The PDK used here is IHP SG13G2 with a modified .lib file: the timing, capacitance and power values were changed, while the .lef, .gds and wire RC files are unchanged. All results below are for the modified .lib, and differ from what the original PDK gives.

### config.mk
export PLATFORM = ihp-sg13g2
export DESIGN_NAME = idct_1d_serial
export DESIGN_NICKNAME = d
export VERILOG_FILES = /design/src/rtl/idct_1d_serial.sv
export SDC_FILE = /design/constraint.sdc
export NUM_CORES = 1
export LEC_CHECK = 0
export BUFFER_PORTS_ARGS = -buffer_cell sg13g2_buf_2
export CAP_MARGIN = 5
export CORE_UTILIZATION = 57
export CTS_CLUSTER_DIAMETER = 40
export DETAILED_ROUTE_END_ITERATION = 10
export GPL_TIMING_DRIVEN = 0
export LIB_FILES = /design/modified/sg13g2_stdcell_typ_1p20V_25C.lib
export PLACE_DENSITY_LB_ADDON = 0.25
export SLEW_MARGIN = 5
export SYNTH_ARGS = -nofsm -noshare
export SYNTH_HDL_FRONTEND = slang
export SYNTH_SLANG_ARGS = --single-unit
export TNS_END_PERCENT = 5
### constraint.sdc
create_clock -name Clk -period 3.97 [get_ports Clk]
set_input_delay 0.794 -clock Clk [delete_from_list [all_inputs] [get_ports Clk]]
set_output_delay 0.794 -clock Clk [all_outputs]
set_load 0.005 [all_outputs]
### src/rtl/idct_1d_serial.sv
// 8-point serial 1-D inverse DCT.
// Coefficients X[0..7] are loaded one per handshake, then each output
// sample x[n] is built by eight multiply-accumulate steps on a single
// shared multiplier, scaled by 2^-10 (floor) and saturated to WIDTH+1 bits.
//
// state | meaning
// IDLE  | one cycle after reset before input is opened
// LOAD  | accepting X[kcnt], In_Ready high
// CALC  | accumulating buf[k]*coef(n,k) for k=0..7
// OUT   | x[n] presented, waiting for Out_Ready
module idct_1d_serial #(
  parameter int WIDTH = 8,
  parameter int A     = 362,
  parameter int B     = 502,
  parameter int C     = 473,
  parameter int D     = 426,
  parameter int E     = 284,
  parameter int F     = 196,
  parameter int G     = 100
) (
  input  logic             Clk,
  input  logic             Rst_n,
  input  logic             In_Valid,
  output logic             In_Ready,
  input  logic [WIDTH-1:0] In_Data,
  output logic             Out_Valid,
  input  logic             Out_Ready,
  output logic [WIDTH:0]   Out_Data,
  output logic             Out_Last
);

  localparam int PROD_W = WIDTH + 11;
  localparam int ACC_W  = WIDTH + 14;
  localparam int OUT_W  = WIDTH + 1;
  localparam logic signed [ACC_W-1:0] SAT_HI = ACC_W'((1 << WIDTH) - 1);
  localparam logic signed [ACC_W-1:0] SAT_LO = ACC_W'(-(1 << WIDTH));

  typedef enum logic [1:0] {S_IDLE, S_LOAD, S_CALC, S_OUT} state_t;

  state_t                    state_q, state_d;
  logic [2:0]                kcnt_q, kcnt_d;
  logic [2:0]                n_q, n_d;
  logic [2:0]                k_q, k_d;
  logic signed [ACC_W-1:0]   acc_q, acc_d;
  logic signed [WIDTH-1:0]   buf_q [8];
  logic signed [WIDTH-1:0]   buf_d [8];
  logic [OUT_W-1:0]          out_data_q, out_data_d;
  logic                      out_valid_q, out_valid_d;
  logic                      out_last_q, out_last_d;
  logic                      in_ready_q, in_ready_d;

  logic [4:0]                m_wrap, m_fold, m_idx;
  logic                      neg;
  logic signed [10:0]        mag, coef;
  logic signed [PROD_W-1:0]  prod;
  logic signed [ACC_W-1:0]   acc_sum, shifted;
  logic [OUT_W-1:0]          sat;

  // Cosine constant for (n,k): fold the phase (2n+1)k mod 32 into the first
  // quadrant, tracking the sign flip, then pick the matching constant.
  always_comb begin
    m_wrap = 5'({n_q, 1'b1}) * 5'(k_q);
    m_fold = (m_wrap > 5'd16) ? 5'd0 - m_wrap : m_wrap;
    m_idx  = m_fold;
    neg    = 1'b0;
    if (m_fold > 5'd8) begin
      m_idx = 5'd16 - m_fold;
      neg   = 1'b1;
    end
    case (m_idx)
      5'd1:    mag = 11'(B);
      5'd2:    mag = 11'(C);
      5'd3:    mag = 11'(D);
      5'd5:    mag = 11'(E);
      5'd6:    mag = 11'(F);
      5'd7:    mag = 11'(G);
      default: mag = 11'(A);
    endcase
    if (k_q == 3'd0) begin
      mag = 11'(A);
      neg = 1'b0;
    end
    coef = neg ? -mag : mag;
  end

  // Shared multiplier, accumulate, floor-scale and saturate.
  always_comb begin
    prod    = PROD_W'(buf_q[k_q]) * PROD_W'(coef);
    acc_sum = acc_q + ACC_W'(prod);
    shifted = acc_sum >>> 10;
    if (shifted > SAT_HI)      sat = SAT_HI[OUT_W-1:0];
    else if (shifted < SAT_LO) sat = SAT_LO[OUT_W-1:0];
    else                       sat = shifted[OUT_W-1:0];
  end

  // Next-state and datapath updates.
  always_comb begin
    state_d     = state_q;
    kcnt_d      = kcnt_q;
    n_d         = n_q;
    k_d         = k_q;
    acc_d       = acc_q;
    buf_d       = buf_q;
    out_data_d  = out_data_q;
    out_valid_d = out_valid_q;
    out_last_d  = out_last_q;
    in_ready_d  = in_ready_q;
    case (state_q)
      S_IDLE: begin
        in_ready_d = 1'b1;
        state_d    = S_LOAD;
      end
      S_LOAD: begin
        if (In_Valid && in_ready_q) begin
          buf_d[kcnt_q] = In_Data;
          kcnt_d        = kcnt_q + 3'd1;
          if (kcnt_q == 3'd7) begin
            in_ready_d = 1'b0;
            n_d        = '0;
            k_d        = '0;
            acc_d      = '0;
            state_d    = S_CALC;
          end
        end
      end
      S_CALC: begin
        acc_d = acc_sum;
        k_d   = k_q + 3'd1;
        if (k_q == 3'd7) begin
          out_data_d  = sat;
          out_valid_d = 1'b1;
          out_last_d  = (n_q == 3'd7);
          state_d     = S_OUT;
        end
      end
      S_OUT: begin
        if (Out_Ready) begin
          out_valid_d = 1'b0;
          if (n_q != 3'd7) begin
            n_d     = n_q + 3'd1;
            k_d     = '0;
            acc_d   = '0;
            state_d = S_CALC;
          end else begin
            out_last_d = 1'b0;
            kcnt_d     = '0;
            in_ready_d = 1'b1;
            state_d    = S_LOAD;
          end
        end
      end
      default: state_d = S_IDLE;
    endcase
  end

  // State and datapath registers; reset discards any partial block.
  always_ff @(posedge Clk or negedge Rst_n) begin
    if (!Rst_n) begin
      state_q     <= S_IDLE;
      kcnt_q      <= '0;
      n_q         <= '0;
      k_q         <= '0;
      acc_q       <= '0;
      for (int i = 0; i < 8; i++) buf_q[i] <= '0;
      out_data_q  <= '0;
      out_valid_q <= 1'b0;
      out_last_q  <= 1'b0;
      in_ready_q  <= 1'b0;
    end else begin
      state_q     <= state_d;
      kcnt_q      <= kcnt_d;
      n_q         <= n_d;
      k_q         <= k_d;
      acc_q       <= acc_d;
      buf_q       <= buf_d;
      out_data_q  <= out_data_d;
      out_valid_q <= out_valid_d;
      out_last_q  <= out_last_d;
      in_ready_q  <= in_ready_d;
    end
  end

  assign In_Ready  = in_ready_q;
  assign Out_Valid = out_valid_q;
  assign Out_Data  = out_data_q;
  assign Out_Last  = out_last_q;

endmodule

### ihp-sg13g2_excerpts/config.mk
# From ihp-sg13g2/config.mk (excerpt)
# A value set with ?= is a default, which the design's own settings replace.
export DONT_USE_CELLS += \
sg13g2_lgcp_1 \
sg13g2_sighold \
sg13g2_slgcp_1 \
sg13g2_dfrbp_2
export CORE_MARGIN ?= 17.5
export PLACE_DENSITY ?= 0.65
export MIN_ROUTING_LAYER    ?= Metal2
export MAX_ROUTING_LAYER    ?= Metal5
### ihp-sg13g2_excerpts/tech.lef
# From ihp-sg13g2/lef/sg13g2_tech.lef (excerpt)
LAYER Metal2
  TYPE ROUTING ;
  DIRECTION VERTICAL ;
  PITCH 0.48 ;
  WIDTH 0.20 ;
END Metal2
LAYER Metal3
  TYPE ROUTING ;
  DIRECTION HORIZONTAL ;
  PITCH 0.42 ;
  WIDTH 0.20 ;
END Metal3
LAYER Metal4
  TYPE ROUTING ;
  DIRECTION VERTICAL ;
  PITCH 0.48 ;
  WIDTH 0.20 ;
END Metal4
LAYER Metal5
  TYPE ROUTING ;
  DIRECTION HORIZONTAL ;
  PITCH 0.42 ;
  WIDTH 0.20 ;
END Metal5
# From ihp-sg13g2/lef/sg13g2_stdcell.lef (excerpt)
SITE CoreSite
  CLASS CORE ;
  SIZE 0.48 BY 3.78 ;
END CoreSite
### ihp-sg13g2_excerpts/setRC.tcl
# From ihp-sg13g2/setRC.tcl (excerpt)
# kohm/um and pF/um, for estimates until the routed wires are extracted.
set_layer_rc -layer Metal2 -resistance 2.53519E-03 -capacitance 1.69121E-04
set_layer_rc -layer Metal3 -resistance 1.54329E-03 -capacitance 1.82832E-04
set_layer_rc -layer Metal4 -resistance 6.31424E-04 -capacitance 1.66454E-04
set_layer_rc -layer Metal5 -resistance 6.84051E-04 -capacitance 8.57431E-05
set_wire_rc -signal -resistance 2.07259E-03 -capacitance 1.73072E-04
set_wire_rc -clock -resistance 2.48603E-03 -capacitance 1.44812E-04
### ihp-sg13g2_excerpts/modified/cells.lib
/* Modified .lib (not the original IHP SG13G2 values) */
/* An excerpt, not the whole library; the values are the modified ones that the flow read. Cells:
   for some kinds of gate, the type with the most instances after synthesis of the first run. It
   also covers part of the worst setup path after synthesis of the first run. Some of that path's
   arcs have their delay table, with only the index points near the path's slews and loads. Of an
   arc's conditions, only those that set its delay on the path are kept. The other tables are
   samples, cut to their first index points. Everything else is left out. */
/* /design/modified/sg13g2_stdcell_typ_1p20V_25C.lib (modified) */
library (sg13g2_stdcell_typ_1p20V_25C) {
  delay_model : table_lookup;
  capacitive_load_unit (1,pf);
  leakage_power_unit : "1pW";
  time_unit : "1ns";
  voltage_unit : "1V";
  input_threshold_pct_fall : 50;
  input_threshold_pct_rise : 50;
  nom_voltage : 1.2;
  output_threshold_pct_fall : 50;
  output_threshold_pct_rise : 50;
  slew_lower_threshold_pct_fall : 20;
  slew_lower_threshold_pct_rise : 20;
  slew_upper_threshold_pct_fall : 80;
  slew_upper_threshold_pct_rise : 80;
  power_lut_template (POWER_7x7ds1) {
    variable_1 : input_transition_time;
    variable_2 : total_output_net_capacitance;
  }
  lu_table_template (TIMING_DELAY_7x7ds1) {
    variable_1 : input_net_transition;
    variable_2 : total_output_net_capacitance;
  }
  power_lut_template (passive_POWER_7x1ds1) {
    variable_1 : input_transition_time;
  }
  cell (sg13g2_a21oi_1) {
    area : 9.072;
    cell_leakage_power : 175.15;
    pin (Y) {
      direction : "output";
      function : "!((A1*A2)+B1)";
      max_capacitance : 0.3;
    }
    pin (A1) {
      direction : "input";
      capacitance : 0.00328517;
      rise_capacitance : 0.00325465;
      fall_capacitance : 0.00331569;
    }
    pin (A2) {
      direction : "input";
      capacitance : 0.00332394;
      rise_capacitance : 0.00337444;
      fall_capacitance : 0.00327344;
    }
    pin (B1) {
      direction : "input";
      capacitance : 0.00313734;
      rise_capacitance : 0.00321419;
      fall_capacitance : 0.00306049;
    }
  }
  cell (sg13g2_a21oi_2) {
    area : 14.5152;
    pin (Y) {
      direction : "output";
      function : "!((A1*A2)+B1)";
      max_capacitance : 0.6;
      timing () {
        related_pin : "A1";
        timing_sense : negative_unate;
        timing_type : combinational;
        cell_fall (TIMING_DELAY_7x7ds1) {
          index_1 ("0.0186, 0.0966");
          index_2 ("0.001, 0.0468");
          values ( \
            "0.032846, 0.121602", \
            "0.0579887, 0.159851" \
          );
        }
      }
    }
    pin (A1) {
      direction : "input";
      capacitance : 0.00633621;
      rise_capacitance : 0.00627634;
      fall_capacitance : 0.00639608;
    }
    pin (A2) {
      direction : "input";
      capacitance : 0.00662751;
      rise_capacitance : 0.00672678;
      fall_capacitance : 0.00652823;
    }
    pin (B1) {
      direction : "input";
      capacitance : 0.00614772;
      rise_capacitance : 0.006302;
      fall_capacitance : 0.00599343;
    }
  }
  cell (sg13g2_and2_1) {
    area : 9.072;
    cell_leakage_power : 348.153;
    pin (X) {
      direction : "output";
      function : "(A*B)";
      max_capacitance : 0.3;
    }
    pin (A) {
      direction : "input";
      capacitance : 0.00205947;
      rise_capacitance : 0.00206094;
      fall_capacitance : 0.002058;
    }
    pin (B) {
      direction : "input";
      capacitance : 0.00205426;
      rise_capacitance : 0.0020975;
      fall_capacitance : 0.00201102;
    }
  }
  cell (sg13g2_and3_2) {
    area : 12.7008;
    pin (X) {
      direction : "output";
      function : "(A*B*C)";
      max_capacitance : 0.6;
      timing () {
        related_pin : "C";
        timing_sense : positive_unate;
        timing_type : combinational;
        cell_rise (TIMING_DELAY_7x7ds1) {
          index_1 ("0.0966, 0.174, 0.3294");
          index_2 ("0.001, 0.0468");
          values ( \
            "0.18759, 0.295506", \
            "0.215278, 0.324699", \
            "0.258987, 0.372528" \
          );
        }
      }
    }
    pin (A) {
      direction : "input";
      capacitance : 0.00206911;
      rise_capacitance : 0.00206609;
      fall_capacitance : 0.00207213;
    }
    pin (B) {
      direction : "input";
      capacitance : 0.00204441;
      rise_capacitance : 0.00208237;
      fall_capacitance : 0.00200644;
    }
    pin (C) {
      direction : "input";
      capacitance : 0.00204755;
      rise_capacitance : 0.00209463;
      fall_capacitance : 0.00200047;
    }
  }
  cell (sg13g2_buf_1) {
    area : 7.2576;
    cell_leakage_power : 165.475;
    pin (X) {
      direction : "output";
      function : "A";
      max_capacitance : 0.3;
    }
    pin (A) {
      direction : "input";
      capacitance : 0.002535;
      rise_capacitance : 0.00256786;
      fall_capacitance : 0.00250214;
    }
  }
  cell (sg13g2_buf_8) {
    area : 23.5872;
    pin (X) {
      direction : "output";
      function : "A";
      max_capacitance : 2.4;
      timing () {
        related_pin : "A";
        timing_sense : positive_unate;
        timing_type : combinational;
        cell_fall (TIMING_DELAY_7x7ds1) {
          index_1 ("0.0186, 0.0966");
          index_2 ("0.001, 0.1872, 0.312");
          values ( \
            "0.0548455, 0.111868, 0.142943", \
            "0.0871723, 0.145247, 0.176374" \
          );
        }
      }
    }
    pin (A) {
      direction : "input";
      capacitance : 0.00959367;
      rise_capacitance : 0.00975391;
      fall_capacitance : 0.00943345;
    }
  }
  cell (sg13g2_dfrbpq_1) {
    area : 48.9888;
    cell_leakage_power : 1061.87;
    pin (Q) {
      direction : "output";
      function : "IQ";
      max_capacitance : 0.3;
      timing () {
        related_pin : "CLK";
        timing_sense : non_unate;
        timing_type : rising_edge;
        cell_fall (TIMING_DELAY_7x7ds1) {
          index_1 ("0.0186, 0.0966");
          index_2 ("0.001, 0.0234");
          values ( \
            "0.117257, 0.15893", \
            "0.145839, 0.187608" \
          );
        }
      }
    }
    pin (CLK) {
      direction : "input";
      capacitance : 0.00240962;
      rise_capacitance : 0.00258333;
      fall_capacitance : 0.00220696;
      internal_power () {
        rise_power (passive_POWER_7x1ds1) {
          index_1 ("0.0186, 0.0966");
          values ( \
            "0.0170121, 0.0164172" \
          );
        }
      }
    }
    pin (D) {
      direction : "input";
      capacitance : 0.00123507;
      rise_capacitance : 0.00122629;
      fall_capacitance : 0.00124386;
    }
    pin (RESET_B) {
      direction : "input";
      capacitance : 0.00442539;
      rise_capacitance : 0.00443403;
      fall_capacitance : 0.00441819;
    }
    ff (IQ,IQN) {
      clear : "RESET_B'";
      clocked_on : "CLK";
      next_state : "D";
    }
  }
  cell (sg13g2_inv_1) {
    area : 5.4432;
    cell_leakage_power : 86.9444;
    pin (Y) {
      direction : "output";
      function : "!(A)";
      max_capacitance : 0.3;
      timing () {
        related_pin : "A";
        timing_sense : negative_unate;
        timing_type : combinational;
        cell_rise (TIMING_DELAY_7x7ds1) {
          index_1 ("0.0186, 0.0966, 0.174");
          index_2 ("0.001, 0.0234, 0.039");
          values ( \
            "0.0172743, 0.0713134, 0.107635", \
            "0.0334601, 0.106998, 0.144767", \
            "0.0415458, 0.135265, 0.177439" \
          );
        }
      }
    }
    pin (A) {
      direction : "input";
      capacitance : 0.00260938;
      rise_capacitance : 0.00265647;
      fall_capacitance : 0.0025623;
    }
  }
  cell (sg13g2_mux2_1) {
    area : 18.144;
    cell_leakage_power : 583.823;
    pin (X) {
      direction : "output";
      function : "(!S*A0)+(S*A1)";
      max_capacitance : 0.3;
      timing () {
        related_pin : "S";
        timing_sense : negative_unate;
        timing_type : combinational;
        when : "(A0 * !A1)";
        cell_rise (TIMING_DELAY_7x7ds1) {
          index_1 ("0.0186, 0.0966, 0.174");
          index_2 ("0.001, 0.0234, 0.039");
          values ( \
            "0.15832, 0.253181, 0.313027", \
            "0.203942, 0.298946, 0.358811", \
            "0.232315, 0.327283, 0.38704" \
          );
        }
      }
    }
    pin (A0) {
      direction : "input";
      capacitance : 0.00241908;
      rise_capacitance : 0.00245602;
      fall_capacitance : 0.00238213;
    }
    pin (A1) {
      direction : "input";
      capacitance : 0.00250961;
      rise_capacitance : 0.0025464;
      fall_capacitance : 0.00247282;
    }
    pin (S) {
      direction : "input";
      capacitance : 0.00439377;
      rise_capacitance : 0.00443403;
      fall_capacitance : 0.00435351;
    }
  }
  cell (sg13g2_nand2_1) {
    area : 7.2576;
    cell_leakage_power : 154.367;
    pin (Y) {
      direction : "output";
      function : "!(A*B)";
      max_capacitance : 0.3;
      timing () {
        related_pin : "A";
        timing_sense : negative_unate;
        timing_type : combinational;
        cell_rise (TIMING_DELAY_7x7ds1) {
          index_1 ("0.0186, 0.0966");
          index_2 ("0.001, 0.0234, 0.039");
          values ( \
            "0.0211277, 0.0807801, 0.120989", \
            "0.0406462, 0.120447, 0.162091" \
          );
        }
      }
    }
    pin (A) {
      direction : "input";
      capacitance : 0.00294365;
      rise_capacitance : 0.00298619;
      fall_capacitance : 0.0029011;
    }
    pin (B) {
      direction : "input";
      capacitance : 0.00303768;
      rise_capacitance : 0.00315795;
      fall_capacitance : 0.0029174;
    }
  }
  cell (sg13g2_nor2_1) {
    area : 7.2576;
    cell_leakage_power : 172.481;
    pin (Y) {
      direction : "output";
      function : "!(A+B)";
      max_capacitance : 0.3;
    }
    pin (A) {
      direction : "input";
      capacitance : 0.00255417;
      rise_capacitance : 0.00253023;
      fall_capacitance : 0.00257811;
    }
    pin (B) {
      direction : "input";
      capacitance : 0.00245201;
      rise_capacitance : 0.00251393;
      fall_capacitance : 0.00239009;
    }
  }
  cell (sg13g2_nor4_2) {
    area : 21.7728;
    pin (Y) {
      direction : "output";
      function : "!(A+B+C+D)";
      max_capacitance : 0.6;
      timing () {
        related_pin : "D";
        timing_sense : negative_unate;
        timing_type : combinational;
        cell_rise (TIMING_DELAY_7x7ds1) {
          index_1 ("0.0186, 0.0966, 0.174");
          index_2 ("0.001, 0.0468, 0.078");
          values ( \
            "0.084059, 0.458884, 0.708244", \
            "0.116825, 0.493467, 0.743791", \
            "0.140954, 0.530329, 0.780409" \
          );
        }
      }
    }
    pin (A) {
      direction : "input";
      capacitance : 0.00483746;
      rise_capacitance : 0.00478157;
      fall_capacitance : 0.00489334;
    }
    pin (B) {
      direction : "input";
      capacitance : 0.00480241;
      rise_capacitance : 0.00478784;
      fall_capacitance : 0.00481698;
    }
    pin (C) {
      direction : "input";
      capacitance : 0.00476453;
      rise_capacitance : 0.00478813;
      fall_capacitance : 0.00474093;
    }
    pin (D) {
      direction : "input";
      capacitance : 0.00464853;
      rise_capacitance : 0.00480369;
      fall_capacitance : 0.00449338;
    }
  }
  cell (sg13g2_o21ai_1) {
    area : 9.072;
    cell_leakage_power : 245.682;
    pin (Y) {
      direction : "output";
      function : "!((A1+A2)*B1)";
      max_capacitance : 0.3;
      timing () {
        related_pin : "B1";
        timing_sense : negative_unate;
        timing_type : combinational;
        when : "(!A1 * A2)";
        cell_fall (TIMING_DELAY_7x7ds1) {
          index_1 ("0.0186, 0.0966");
          index_2 ("0.001, 0.0234");
          values ( \
            "0.0421348, 0.173081", \
            "0.0708198, 0.227569" \
          );
        }
      }
      internal_power () {
        related_pin : "B1";
        rise_power (POWER_7x7ds1) {
          index_1 ("0.0186, 0.0966");
          index_2 ("0.001, 0.0234, 0.039");
          values ( \
            "0.00255469, 0.00332939, 0.00331789", \
            "0.00232333, 0.00297335, 0.00303214" \
          );
        }
      }
    }
    pin (A1) {
      direction : "input";
      capacitance : 0.00262981;
      rise_capacitance : 0.00270206;
      fall_capacitance : 0.00255756;
    }
    pin (A2) {
      direction : "input";
      capacitance : 0.00260567;
      rise_capacitance : 0.00275148;
      fall_capacitance : 0.00245985;
    }
    pin (B1) {
      direction : "input";
      capacitance : 0.00250351;
      rise_capacitance : 0.0025737;
      fall_capacitance : 0.00243332;
    }
  }
  cell (sg13g2_or2_1) {
    area : 9.072;
    cell_leakage_power : 184.981;
    pin (X) {
      direction : "output";
      function : "(A+B)";
      max_capacitance : 0.3;
      timing () {
        related_pin : "B";
        timing_sense : positive_unate;
        timing_type : combinational;
        cell_rise (TIMING_DELAY_7x7ds1) {
          index_1 ("0.0186, 0.0966");
          index_2 ("0.001, 0.0234");
          values ( \
            "0.067326, 0.151983", \
            "0.11141, 0.196966" \
          );
        }
      }
    }
    pin (A) {
      direction : "input";
      capacitance : 0.00259219;
      rise_capacitance : 0.00258227;
      fall_capacitance : 0.0026021;
    }
    pin (B) {
      direction : "input";
      capacitance : 0.00241198;
      rise_capacitance : 0.00246641;
      fall_capacitance : 0.00235753;
    }
  }
  cell (sg13g2_xnor2_1) {
    area : 14.5152;
    cell_leakage_power : 368.11;
    pin (Y) {
      direction : "output";
      function : "!(A^B)";
      max_capacitance : 0.3;
      timing () {
        related_pin : "A";
        timing_sense : non_unate;
        timing_type : combinational;
        cell_rise (TIMING_DELAY_7x7ds1) {
          index_1 ("0.0186, 0.0966");
          index_2 ("0.001, 0.0234");
          values ( \
            "0.0473246, 0.162181", \
            "0.0712859, 0.190167" \
          );
        }
      }
      internal_power () {
        related_pin : "B";
        rise_power (POWER_7x7ds1) {
          index_1 ("0.0186, 0.0966, 0.174");
          index_2 ("0.001, 0.0234, 0.039");
          values ( \
            "0.0116934, 0.0116448, 0.0113795", \
            "0.0111977, 0.0114294, 0.0113731", \
            "0.0112059, 0.0114499, 0.0113691" \
          );
        }
      }
    }
    pin (A) {
      direction : "input";
      capacitance : 0.00460987;
      rise_capacitance : 0.00463708;
      fall_capacitance : 0.00458265;
    }
    pin (B) {
      direction : "input";
      capacitance : 0.00417241;
      rise_capacitance : 0.00418988;
      fall_capacitance : 0.00415495;
    }
  }
}
The following results are with the modified .lib, not the original.
-- Word-level counts from Yosys, hierarchy flattened
Index checks and enable logic that the tools add are counted.
- register bits: 109
- input bits: 12
- output and inout port bits: 12
- logic and storage cells: 121
- $add $sub $neg: 7
- multipliers: 2
- magnitude comparators: 7
- eq/ne operators: 19
- mux-type cells: 50
- bitwise gates (word level): 2
- reduce and logical (&&, ||, !) cells: 17
- operators by type and width (kind ; count):
    22-bit two-way mux ; 4
    22-bit case mux with 3 select lines ; 1
    64-bit bitwise mux ; 1
    9-bit case mux with 6 select lines ; 1
    3-bit two-way mux ; 9
    8-bit binary-select mux with 3-bit select ; 1
    8-bit demux with 3-bit select ; 1
    8-bit two-way mux ; 3
    22-bit by 19-bit adder with 22-bit output ; 1
    11-bit two-way mux ; 2
    8-bit by 11-bit multiplier with 19-bit output ; 1
    9-bit two-way mux ; 2
    5-bit by 3-bit == test with 1-bit output, second input constant ; 3
    5-bit AND reduction ; 3
    12-bit by 9-bit > comparator with 1-bit output, second input constant ; 1
    12-bit by 9-bit < comparator with 1-bit output, second input constant ; 1
    2-bit != test, second input constant ; 6
    3-bit case mux with 2 select lines ; 2
    4-bit AND reduction ; 3
    1-bit two-way mux ; 11
    11-bit negation ; 1
    5-bit by 2-bit == test with 1-bit output, second input constant ; 2
    2-bit two-way mux ; 5
    5-bit two-way mux ; 2
    other kinds (25) ; 37

-- Longest topological paths before layout
Gate-level depths: netlist of the first run.
- depth in word-level cells: 15
- depth in mapped cells: 35
- depth with buffers taken out: 24

-- Worst setup path before layout of the first run
Ideal clock, no wire load.
- path type: register -> register
- from: register k_q[0]
- to: register out_data_q[7] (netlist: Out_Data[7])
- library setup time: 101 ps
- data arrival time: 3948 ps
- data required time: 3869 ps
- setup slack: -79 ps
- cell stages (with the launch flop): 33
- path buffers: 8
- period minus slack after synthesis: 4049 ps
- cell sequence: dfrbpq_1 > buf_8 > mux2_1 > o21ai_1 > a221oi_1 > nor2b_2 > buf_8 > o21ai_1 > buf_4 > mux2_1 > and4_1 > buf_2 > nor2b_2 > buf_4 > nor2_1 > nor4_1 > a221oi_1 > o21ai_1 > xnor2_1 > o21ai_1 > a221oi_1 > buf_4 > o21ai_1 > a221oi_1 > nor4_2 > nor3_2 > o21ai_1 > and3_2 > or2_1 > buf_2 > a21oi_2 > buf_8 > o21ai_1
- word-level cells in the longest chain between the ends: 15
- elaborated cells between the ends (all ways): 32
- classes of those cells: 4 x add/sub; 2 x mul; 4 x order compare; 7 x eq/ne; 12 x mux; 1 x bitwise; 2 x reduce/logical
- RTL lines (item ; RTL line ; source):
    from (decl) ; 43 ; logic [2:0] k_q, k_d;
    from (signal assigned) ; 173 ; k_q <= k_d;
    4-bit by 3-bit multiplier with 5-bit output ; 62 ; m_wrap = 5'({n_q, 1'b1}) * 5'(k_q);
    1-bit by 5-bit subtractor with 5-bit output or 5-bit > comparator (tied branches) ; 63 ; m_fold = (m_wrap > 5'd16) ? 5'd0 - m_wrap : m_wrap;
    5-bit two-way mux ; 63 ;
    5-bit subtractor or 5-bit by 4-bit > comparator with 1-bit output (tied branches) ; 67, 66 ;
    5-bit two-way mux ; 66 ; if (m_fold > 5'd8) begin
    5-bit by 3-bit == test with 1-bit output, or another cell as far along ; 70 ; case (m_idx)
    9-bit case mux with 6 select lines ; 70 ;
    11-bit two-way mux ; 79 ; if (k_q == 3'd0) begin
    11-bit negation ; 83 ; coef = neg ? -mag : mag;
    11-bit two-way mux ; 83 ;
    8-bit by 11-bit multiplier with 19-bit output ; 88 ; prod = PROD_W'(buf_q[k_q]) * PROD_W'(coef);
    22-bit by 19-bit adder with 22-bit output ; 89 ; acc_sum = acc_q + ACC_W'(prod);
    12-bit by 9-bit < comparator with 1-bit output ; 92 ; else if (shifted < SAT_LO) sat = SAT_LO[OUT_W-1:0];
    9-bit two-way mux ; 92 ;
    9-bit two-way mux ; 91 ; if (shifted > SAT_HI) sat = SAT_HI[OUT_W-1:0];
    to (signal assigned) ; 176 ; out_data_q <= out_data_d;
    to (decl) ; 47 ; logic [OUT_W-1:0] out_data_q, out_data_d;
Several ways; a longest one is shown, not always the timed one. The select of a mux whose other input is x is not followed.
A chain may end at the register's enable or synchronous reset.

-- Final worst setup path of the first run
- from: register k_q[0]
- to: register out_data_q[3] (netlist: Out_Data[3])
Same word-level chain as after synthesis.

-- The excerpt's cells in the synthesized netlist of the first run
- instances and area (cell ; count ; total area (sq um)):
    o21ai_1 ; 187 ; 1696.5
    xnor2_1 ; 153 ; 2220.8
    nand2_1 ; 146 ; 1059.6
    nor2_1 ; 134 ; 972.5
    buf_1 ; 118 ; 856.4
    dfrbpq_1 ; 109 ; 5339.8
    a21oi_1 ; 99 ; 898.1
    mux2_1 ; 81 ; 1469.7
    and2_1 ; 38 ; 344.7
    inv_1 ; 33 ; 179.6
    or2_1 ; 27 ; 244.9
    buf_8 ; 16 ; 377.4
    a21oi_2 ; 5 ; 72.6
    and3_2 ; 4 ; 50.8
    nor4_2 ; 2 ; 43.5
    other types (24) ; 459 ; 5265.7
    total ; 1611 ; 21092.7

-- Cell delays on the worst setup path before layout of the first run
Ideal clock, no wire load.
- path type: register -> register
- launch clock arrival: 0.0000 ns
- arcs (cell ; pins ; edge in and out ; slew at the input (ns) ; load (pF) ; cell delay (ns) ; output arrival (ns)):
    dfrbpq_1 ; CLK->Q ; rise->fall ; 0.0000 ; 0.0094 ; 0.1261 ; 0.1261
    buf_8 ; A->X ; fall->fall ; 0.0294 ; 0.0386 ; 0.0709 ; 0.1970
    mux2_1 ; S->X ; fall->rise ; 0.0263 ; 0.0028 ; 0.1702 ; 0.3672
    o21ai_1 ; A2->Y ; rise->fall ; 0.0427 ; 0.0032 ; 0.0774 ; 0.4447
    a221oi_1 ; B1->Y ; fall->rise ; 0.0563 ; 0.0055 ; 0.1355 ; 0.5802
    nor2b_2 ; B_N->Y ; rise->rise ; 0.1259 ; 0.0098 ; 0.2054 ; 0.7856
    buf_8 ; A->X ; rise->rise ; 0.0849 ; 0.0229 ; 0.0841 ; 0.8697
    o21ai_1 ; B1->Y ; rise->fall ; 0.0243 ; 0.0040 ; 0.0618 ; 0.9316
    buf_4 ; A->X ; fall->fall ; 0.0674 ; 0.0156 ; 0.0836 ; 1.0152
    mux2_1 ; S->X ; fall->rise ; 0.0249 ; 0.0021 ; 0.1665 ; 1.1817
    and4_1 ; D->X ; rise->rise ; 0.0394 ; 0.0030 ; 0.1869 ; 1.3686
    buf_2 ; A->X ; rise->rise ; 0.0470 ; 0.0092 ; 0.0717 ; 1.4402
    (+9 left out) ; n/a ; n/a ; n/a ; n/a ; n/a ; n/a
    buf_4 ; A->X ; fall->fall ; 0.0758 ; 0.0171 ; 0.0880 ; 2.5744
    o21ai_1 ; A1->Y ; fall->rise ; 0.0260 ; 0.0080 ; 0.1638 ; 2.7382
    a221oi_1 ; B2->Y ; rise->fall ; 0.1615 ; 0.0110 ; 0.1342 ; 2.8724
    nor4_2 ; D->Y ; fall->rise ; 0.1036 ; 0.0098 ; 0.1916 ; 3.0640
    nor3_2 ; A->Y ; rise->fall ; 0.2032 ; 0.0075 ; 0.1250 ; 3.1890
    o21ai_1 ; A1->Y ; fall->rise ; 0.0817 ; 0.0055 ; 0.1681 ; 3.3571
    and3_2 ; C->X ; rise->rise ; 0.1304 ; 0.0052 ; 0.2095 ; 3.5666
    or2_1 ; B->X ; rise->rise ; 0.0474 ; 0.0030 ; 0.0911 ; 3.6577
    buf_2 ; A->X ; rise->rise ; 0.0322 ; 0.0117 ; 0.0688 ; 3.7265
    a21oi_2 ; A1->Y ; rise->fall ; 0.0316 ; 0.0094 ; 0.0538 ; 3.7803
    buf_8 ; A->X ; fall->fall ; 0.0455 ; 0.0205 ; 0.0720 ; 3.8522
    o21ai_1 ; A1->Y ; fall->rise ; 0.0210 ; 0.0012 ; 0.0956 ; 3.9479
- data arrival time: 3.9479 ns
- data required time: 3.8688 ns
- setup slack: -0.0791 ns

The following results are with the modified .lib, not the original.
==> results of run 1 <==
==> registers in the layout, summed over array words and instances, names as in the netlist <==
signal	cells
k_q	3
kcnt_q	3
Out_Data	9
Out_Last	1
Out_Valid	1
buf_q	64
In_Ready	1
state_q	2
n_q	3
acc_q	22
==> cells in the mapped netlist (13+ instances only) <==
cell / instances / share of area [%]
mux2_1: 81 / 7.0
o21ai_1: 187 / 8.0
inv_1: 33 / 0.85
nand2b_1: 59 / 2.5
nor2_1: 134 / 4.6
dfrbpq_1: 109 / 25
a21o_1: 37 / 2.2
xor2_1: 50 / 3.4
buf_2: 34 / 1.5
nand3_1: 54 / 2.3
buf_4: 15 / 1.0
a22oi_1: 39 / 2.0
a221oi_1: 19 / 1.3
xnor2_1: 153 / 11
nor3_1: 23 / 0.99
nand4_1: 17 / 0.88
a21oi_1: 99 / 4.3
nor2_2: 13 / 0.67
buf_8: 16 / 1.8
nor2b_1: 32 / 1.4
nand2_1: 146 / 5.0
or2_1: 27 / 1.2
buf_1: 118 / 4.1
and2_1: 38 / 1.6
==> final cells by class <==
type	instances	area (um2)
multi-input combinational	1282	13900
fill	1858	12400
sequential	109	5340
timing repair buffer	221	1940
buffer	181	1800
clock buffer	20	771
inverter	37	209
==> per-layer routing <==
layer / vias to the layer above / global-route usage, % / routed length [um]
Metal3: 605 / 18.1 / 19900
Metal5: - / 0.0608 / 114
Metal4: 10 / 1.29 / 4310
Metal2: 5459 / 29.9 / 23600
Metal1: 5991 / - / -
==> repair_timing <==
action                     CTS  global route
gates cloned                 0             0
setup endpoints to repair   23            20
pin swaps                   50            31
gates resized for setup     73            19
setup buffers               74            51
hold buffers                 0             0
==> metrics by stage <==
stage | area (um2) | util (%)
final | 23900 | 66.0
after floorplan | 21100 | -
after detailed placement | 21900 | 60.3
after CTS | 23500 | 64.7
after global routing | 23900 | 66.0
after global placement | 21200 | 58.6
==> logic make-up after synthesis <==
logic type             count (synthesis)  synth area share (%)
multiplexers                          87                  8.05
AO/OA/AOI/OAI                        386                  18.2
XOR/XNOR                             203                  14.0
AND/OR/NAND/NOR                      606                  25.1
flip-flops                           109                  25.3
buffers and inverters                220                  9.33
==> worst max-delay path: cells and delay by family (launching register included) <==
kind | cells | cell delay (ns)
and+or+nand+nor | 8 | 1.16
AOI/OAI and AO/OA | 13 | 1.50
xor gates and xnor gates | 1 | 0.12
muxes | 2 | 0.38
buffers and inverters | 15 | 1.32
DFF | 1 | 0.15
==> worst paths after layout <==
path,start,to,slack [ns],depth (start not counted)
worst max-delay path,k_q[0],Out_Data[3],-0.79,39
worst min-delay path,Out_Data[8],Out_Data[8],0.25,2
worst max register to register,k_q[0],Out_Data[3],-0.79,39
worst min register to register,Out_Data[8],Out_Data[8],0.25,2
max in group asynchronous,Rst_n,buf_q[48],2.36,5
min in group asynchronous,Rst_n,acc_q[9],0.73,1
==> placed cells by master (no fill, tap or decap), types with 37 or more instances in the layout <==
cell / netlist / final
buf_1: 118 / 272
o21ai_1: 187 / 187
xnor2_1: 153 / 153
nand2_1: 146 / 145
nor2_1: 134 / 126
dfrbpq_1: 109 / 108
a21oi_1: 99 / 95
buf_2: 34 / 82
mux2_1: 81 / 81
nand2b_1: 59 / 59
nand3_1: 54 / 54
xor2_1: 50 / 50
a22oi_1: 39 / 39
and2_1: 38 / 38
a21o_1: 37 / 37
==> run summary, run 1 <==
status = finished with violations
failing checks = fanout limit, setup timing
Die Ht = 227 um
Synth Flop Type = dfrbpq_1
global-route wire length before repair = 74,200 um
Global Route Usage Sum = 12.0%
largest net degree at the start of global routing = 17
Worst EP required = 4.12 ns
clk sink count = 109
max-slew violation count = 0
max-fanout violation count = 1
synthesized instance count = 1,611
Via density = 6.52
Post-Syn Nets = 1,623
hold slack = 0.250 ns
CTS Buffer Depth = 2
Worst slew margin = 84.6%
# rows = 50
Iter 0 DRT Violations = 815
actual slew at the worst max-slew pin = 0.385 ns
Max Cap Violations = 0
Critical Path AT = 4.91 ns
n_taps = 0
root buf cell = buf_8
ANT nets after route = 0
CP dominant cell by count = buf_2
synth unique cells = 39
DR WL/cell = 25.9 um
Crit-path slowest cell = and3_2
Yosys reg bits = 109
Largest stage delay, worst path = 0.23 ns
vias in the first global route = 11,600
IO Pins = 24
Vias = 12,100
FMAX = 210 MHz
pre-CTS setup slack = -1.83 ns
IO buf count = 15
RSZ-0062 raised after global routing = true
HPWL Detailed = 36,900 um
H-tree depth = 4
area grow syn2layout = 13.5%
initial core utilization = 58.1%
antenna violations before repair = 0
HP Class = flop to flop
Fin. Hold Viols = 0
Synth Area per Inst = 13.1 um2
DRT Pass-1 Iters = 4
DR DRC count = 0
placed cell count = 1,711
Worst Skew = 0.0121 ns
CP Launch Type = flop
Clk pin slew, worst setup/hold paths = 0.03 ns
gpl congestion = 0.488
Routed WL = 47,900 um
Setup violations, final = 21
setup TNS = -11.31 ns
Post-layout nets = 1,861
Remaining Overflow, GRT = 0
minimum clock period = 4.76 ns
period utilization = 120%
WS Path Type = flop to flop
Non-Filler Instances = 1,850
share of post-route cells with drive strength above 1 = 11.4%
worst-skew pair later-pin latency = 0.27 ns
Num CTS Buffers = 17
Post-Syn Area = 21,100 um2
CP Capture Type = flop
Die ar. = 51,700 um2
core area = 36,300 um2
# diodes = 0
CP max FO = 8
register area share after synthesis = 25.3%
final worst setup slack = -0.785 ns
Synth warnings = 1
CTS tree = built
chip width = 227 um
Power of run 1 is not shown: default switching activity piles up to over one toggle a cycle in this logic, so the estimate is an artifact.
==> run 2: changes to the inputs <==
--- a/config.mk
+++ b/config.mk
@@ -7,12 +7,15 @@
 export LEC_CHECK = 0
 export BUFFER_PORTS_ARGS = -buffer_cell sg13g2_buf_2
 export CAP_MARGIN = 5
+export CORE_MARGIN = 20
 export CORE_UTILIZATION = 57
 export CTS_CLUSTER_DIAMETER = 40
 export DETAILED_ROUTE_END_ITERATION = 10
 export GPL_TIMING_DRIVEN = 0
 export LIB_FILES = /design/modified/sg13g2_stdcell_typ_1p20V_25C.lib
 export PLACE_DENSITY_LB_ADDON = 0.25
+export RECOVER_POWER = 50
+export SETUP_SLACK_MARGIN = 0.1
 export SLEW_MARGIN = 5
 export SYNTH_ARGS = -nofsm -noshare
 export SYNTH_HDL_FRONTEND = slang
The following results are with the modified .lib, not the original.
==> run 2 against run 1 <==
The run still ends with fanout limit, setup timing unresolved. Worst setup slack got worse by 0.37 ns. Flip-flop and latch count stayed put. Critical path depth increased by 17. Maximum frequency shrank 7.3%. Register-to-register slack lost 0.37 ns. Hold slack gained 0.0016 ns. Global-route usage down 0.37 points. Utilization is 0.75 points higher. Sequential share of layout area decreased by 0.24 points. Critical path type unchanged.
==> run summary, run 2 (synthesis results as in run 1) <==
HPWL Detailed = 36,400 um
Post-layout nets = 1,872
Num CTS Buffers = 17
Die ar. = 54,000 um2
Critical Path AT = 5.28 ns
largest net degree at the start of global routing = 17
HP Class = flop to flop
area grow syn2layout = 14.7%
CP Capture Type = flop
clk sink count = 109
max-slew violation count = 0
# diodes = 0
n_taps = 0
vias in the first global route = 11,600
worst r2r path cells = 56
Register-to-Register Setup Slack = -1.16 ns
Worst EP required = 4.12 ns
Worst Skew = 0.0228 ns
most frequent cells in the layout = 270 x buf_1, 187 x o21ai_1, 153 x xnor2_1
WS Path Type = flop to flop
Global Route Usage Sum = 11.6%
Metal2 WL = 24,300 um
reg-to-reg endpoint = acc_q[9]
CP Launch Type = flop
DR DRC count = 0
DR WL/cell = 26.2 um
CP top delay family = buffers and inverters
Largest stage delay, worst path = 0.30 ns
max-fanout violation count = 1
CTS tree = built
Routed WL = 48,800 um
RSZ-0062 raised after global routing = true
DRT Pass-1 Iters = 5
H-tree depth = 4
antenna violations before repair = 0
Worst R2R Start = k_q[0]
Remaining Overflow, GRT = 0
Via density = 6.63
actual slew at the worst max-slew pin = 0.370 ns
hold path start = Out_Valid
CTS Buffer Depth = 2
DR WL Metal4 = 4350 um
initial core utilization = 58.1%
placed cell count = 1,712
IO Pins = 24
worst hold path cell count = 1
FMAX = 195 MHz
Largest register FFs = 64
chip width = 232 um
Iter 0 DRT Violations = 880
Non-Filler Instances = 1,861
Hold EP = Out_Valid
Vias = 12,300
final worst setup slack = -1.16 ns
Worst slew margin = 85.2%
worst-skew pair later-pin latency = 0.28 ns
failing checks = fanout limit, setup timing
Max Cap Violations = 0
Crit-path slowest cell = o21ai_1
minimum clock period = 5.13 ns
Metal3 routed WL = 19,900 um
global-route wire length before repair = 75,400 um
Setup violations, final = 20
core area = 36,300 um2
hold slack = 0.251 ns
largest register by flop count = buf_q
Clk pin slew, worst setup/hold paths = 0.03 ns
CP max FO = 8
# rows = 50
period utilization = 129%
IO buf count = 15
critical path buffer and inverter count = 41
share of post-route cells with drive strength above 1 = 12.4%
status = finished with violations
commonest non-fill, non-tap cell in the layout = buf_1
ANT nets after route = 0
gpl congestion = 0.494
Fin. Hold Viols = 0
Die Ht = 232 um
root buf cell = buf_8
==> run 2: cell count changes in the layout (fill, tap and decap cells not counted), moves of 2 or more <==
| cell | previous run | this run |
|---|---|---|
| a21oi_2 | 9 | 13 |
| a21oi_1 | 95 | 91 |
| buf_8 | 25 | 28 |
| buf_16 | 19 | 21 |
| buf_1 | 272 | 270 |
| buf_2 | 82 | 89 |
==> run 2: what timing repair did <==
item                       4_1_cts  5_1_grt
gates resized for setup         84       48
setup endpoints to repair       24       22
setup buffers                  109       20
hold buffers                     0        0
pin swaps                       55       43
hold endpoints to repair         0        0
cloned                           0        0
==> run 2: worst max path at each step <==
stage,start,to,slack (ns),depth (start not counted)
2_1_floorplan,k_q[0],Out_Data[7],-0.05,32
3_3_place_gp,k_q[0],Out_Data[7],-0.85,32
3_5_place_dp,k_q[0],Out_Data[7],-1.85,37
4_1_cts,k_q[0],acc_q[9],-0.67,58
5_1_grt,k_q[0],acc_q[9],-1.51,56
6_report,k_q[0],acc_q[9],-1.16,56
==> run 2: layout make-up <==
| class | count | area, um2 |
|---|---|---|
| repair buffers | 230 | 2130 |
| plain buffers | 183 | 1840 |
| clock buffers | 20 | 771 |
| multi-input cells | 1282 | 13900 |
| flip-flops and latches | 109 | 5340 |
| inverters | 37 | 212 |
| fillers | 1810 | 12100 |
==> run 2: layer usage <==
metal | GRT usage, % | up-vias | share of wire (%)
Metal1 | - | 6023 | -
Metal4 | 1.27 | 19 | 8.9
Metal5 | 0.0955 | - | 0.40
Metal3 | 17.3 | 597 | 41
Metal2 | 29.4 | 5692 | 50
==> run 2: per-stage QoR <==
stage                     cell area [um2]  setup TNS (ns)  setup slack [ns]  util [%]
after floorplan                     21100          -0.390           -0.0490         -
after global routing                24200          -19.47             -1.51      66.7
final                               24200          -13.04             -1.16      66.7
after global placement              21200          -10.47            -0.848      58.6
after CTS                           23800           -8.87            -0.670      65.6
after detailed placement            21900          -30.23             -1.85      60.3
==> run 2: worst register-to-register path: cells and delay by family, from the launching register on <==
kind | cells | stage delay, ns
muxes | 1 | 0.18
AOI/OAI and AO/OA | 4 | 0.86
xor gates and xnor gates | 3 | 0.40
DFF | 1 | 0.16
and+or+nand+nor | 7 | 0.83
buffers and inverters | 41 | 2.57
Power of run 2 is left out for the same reason.
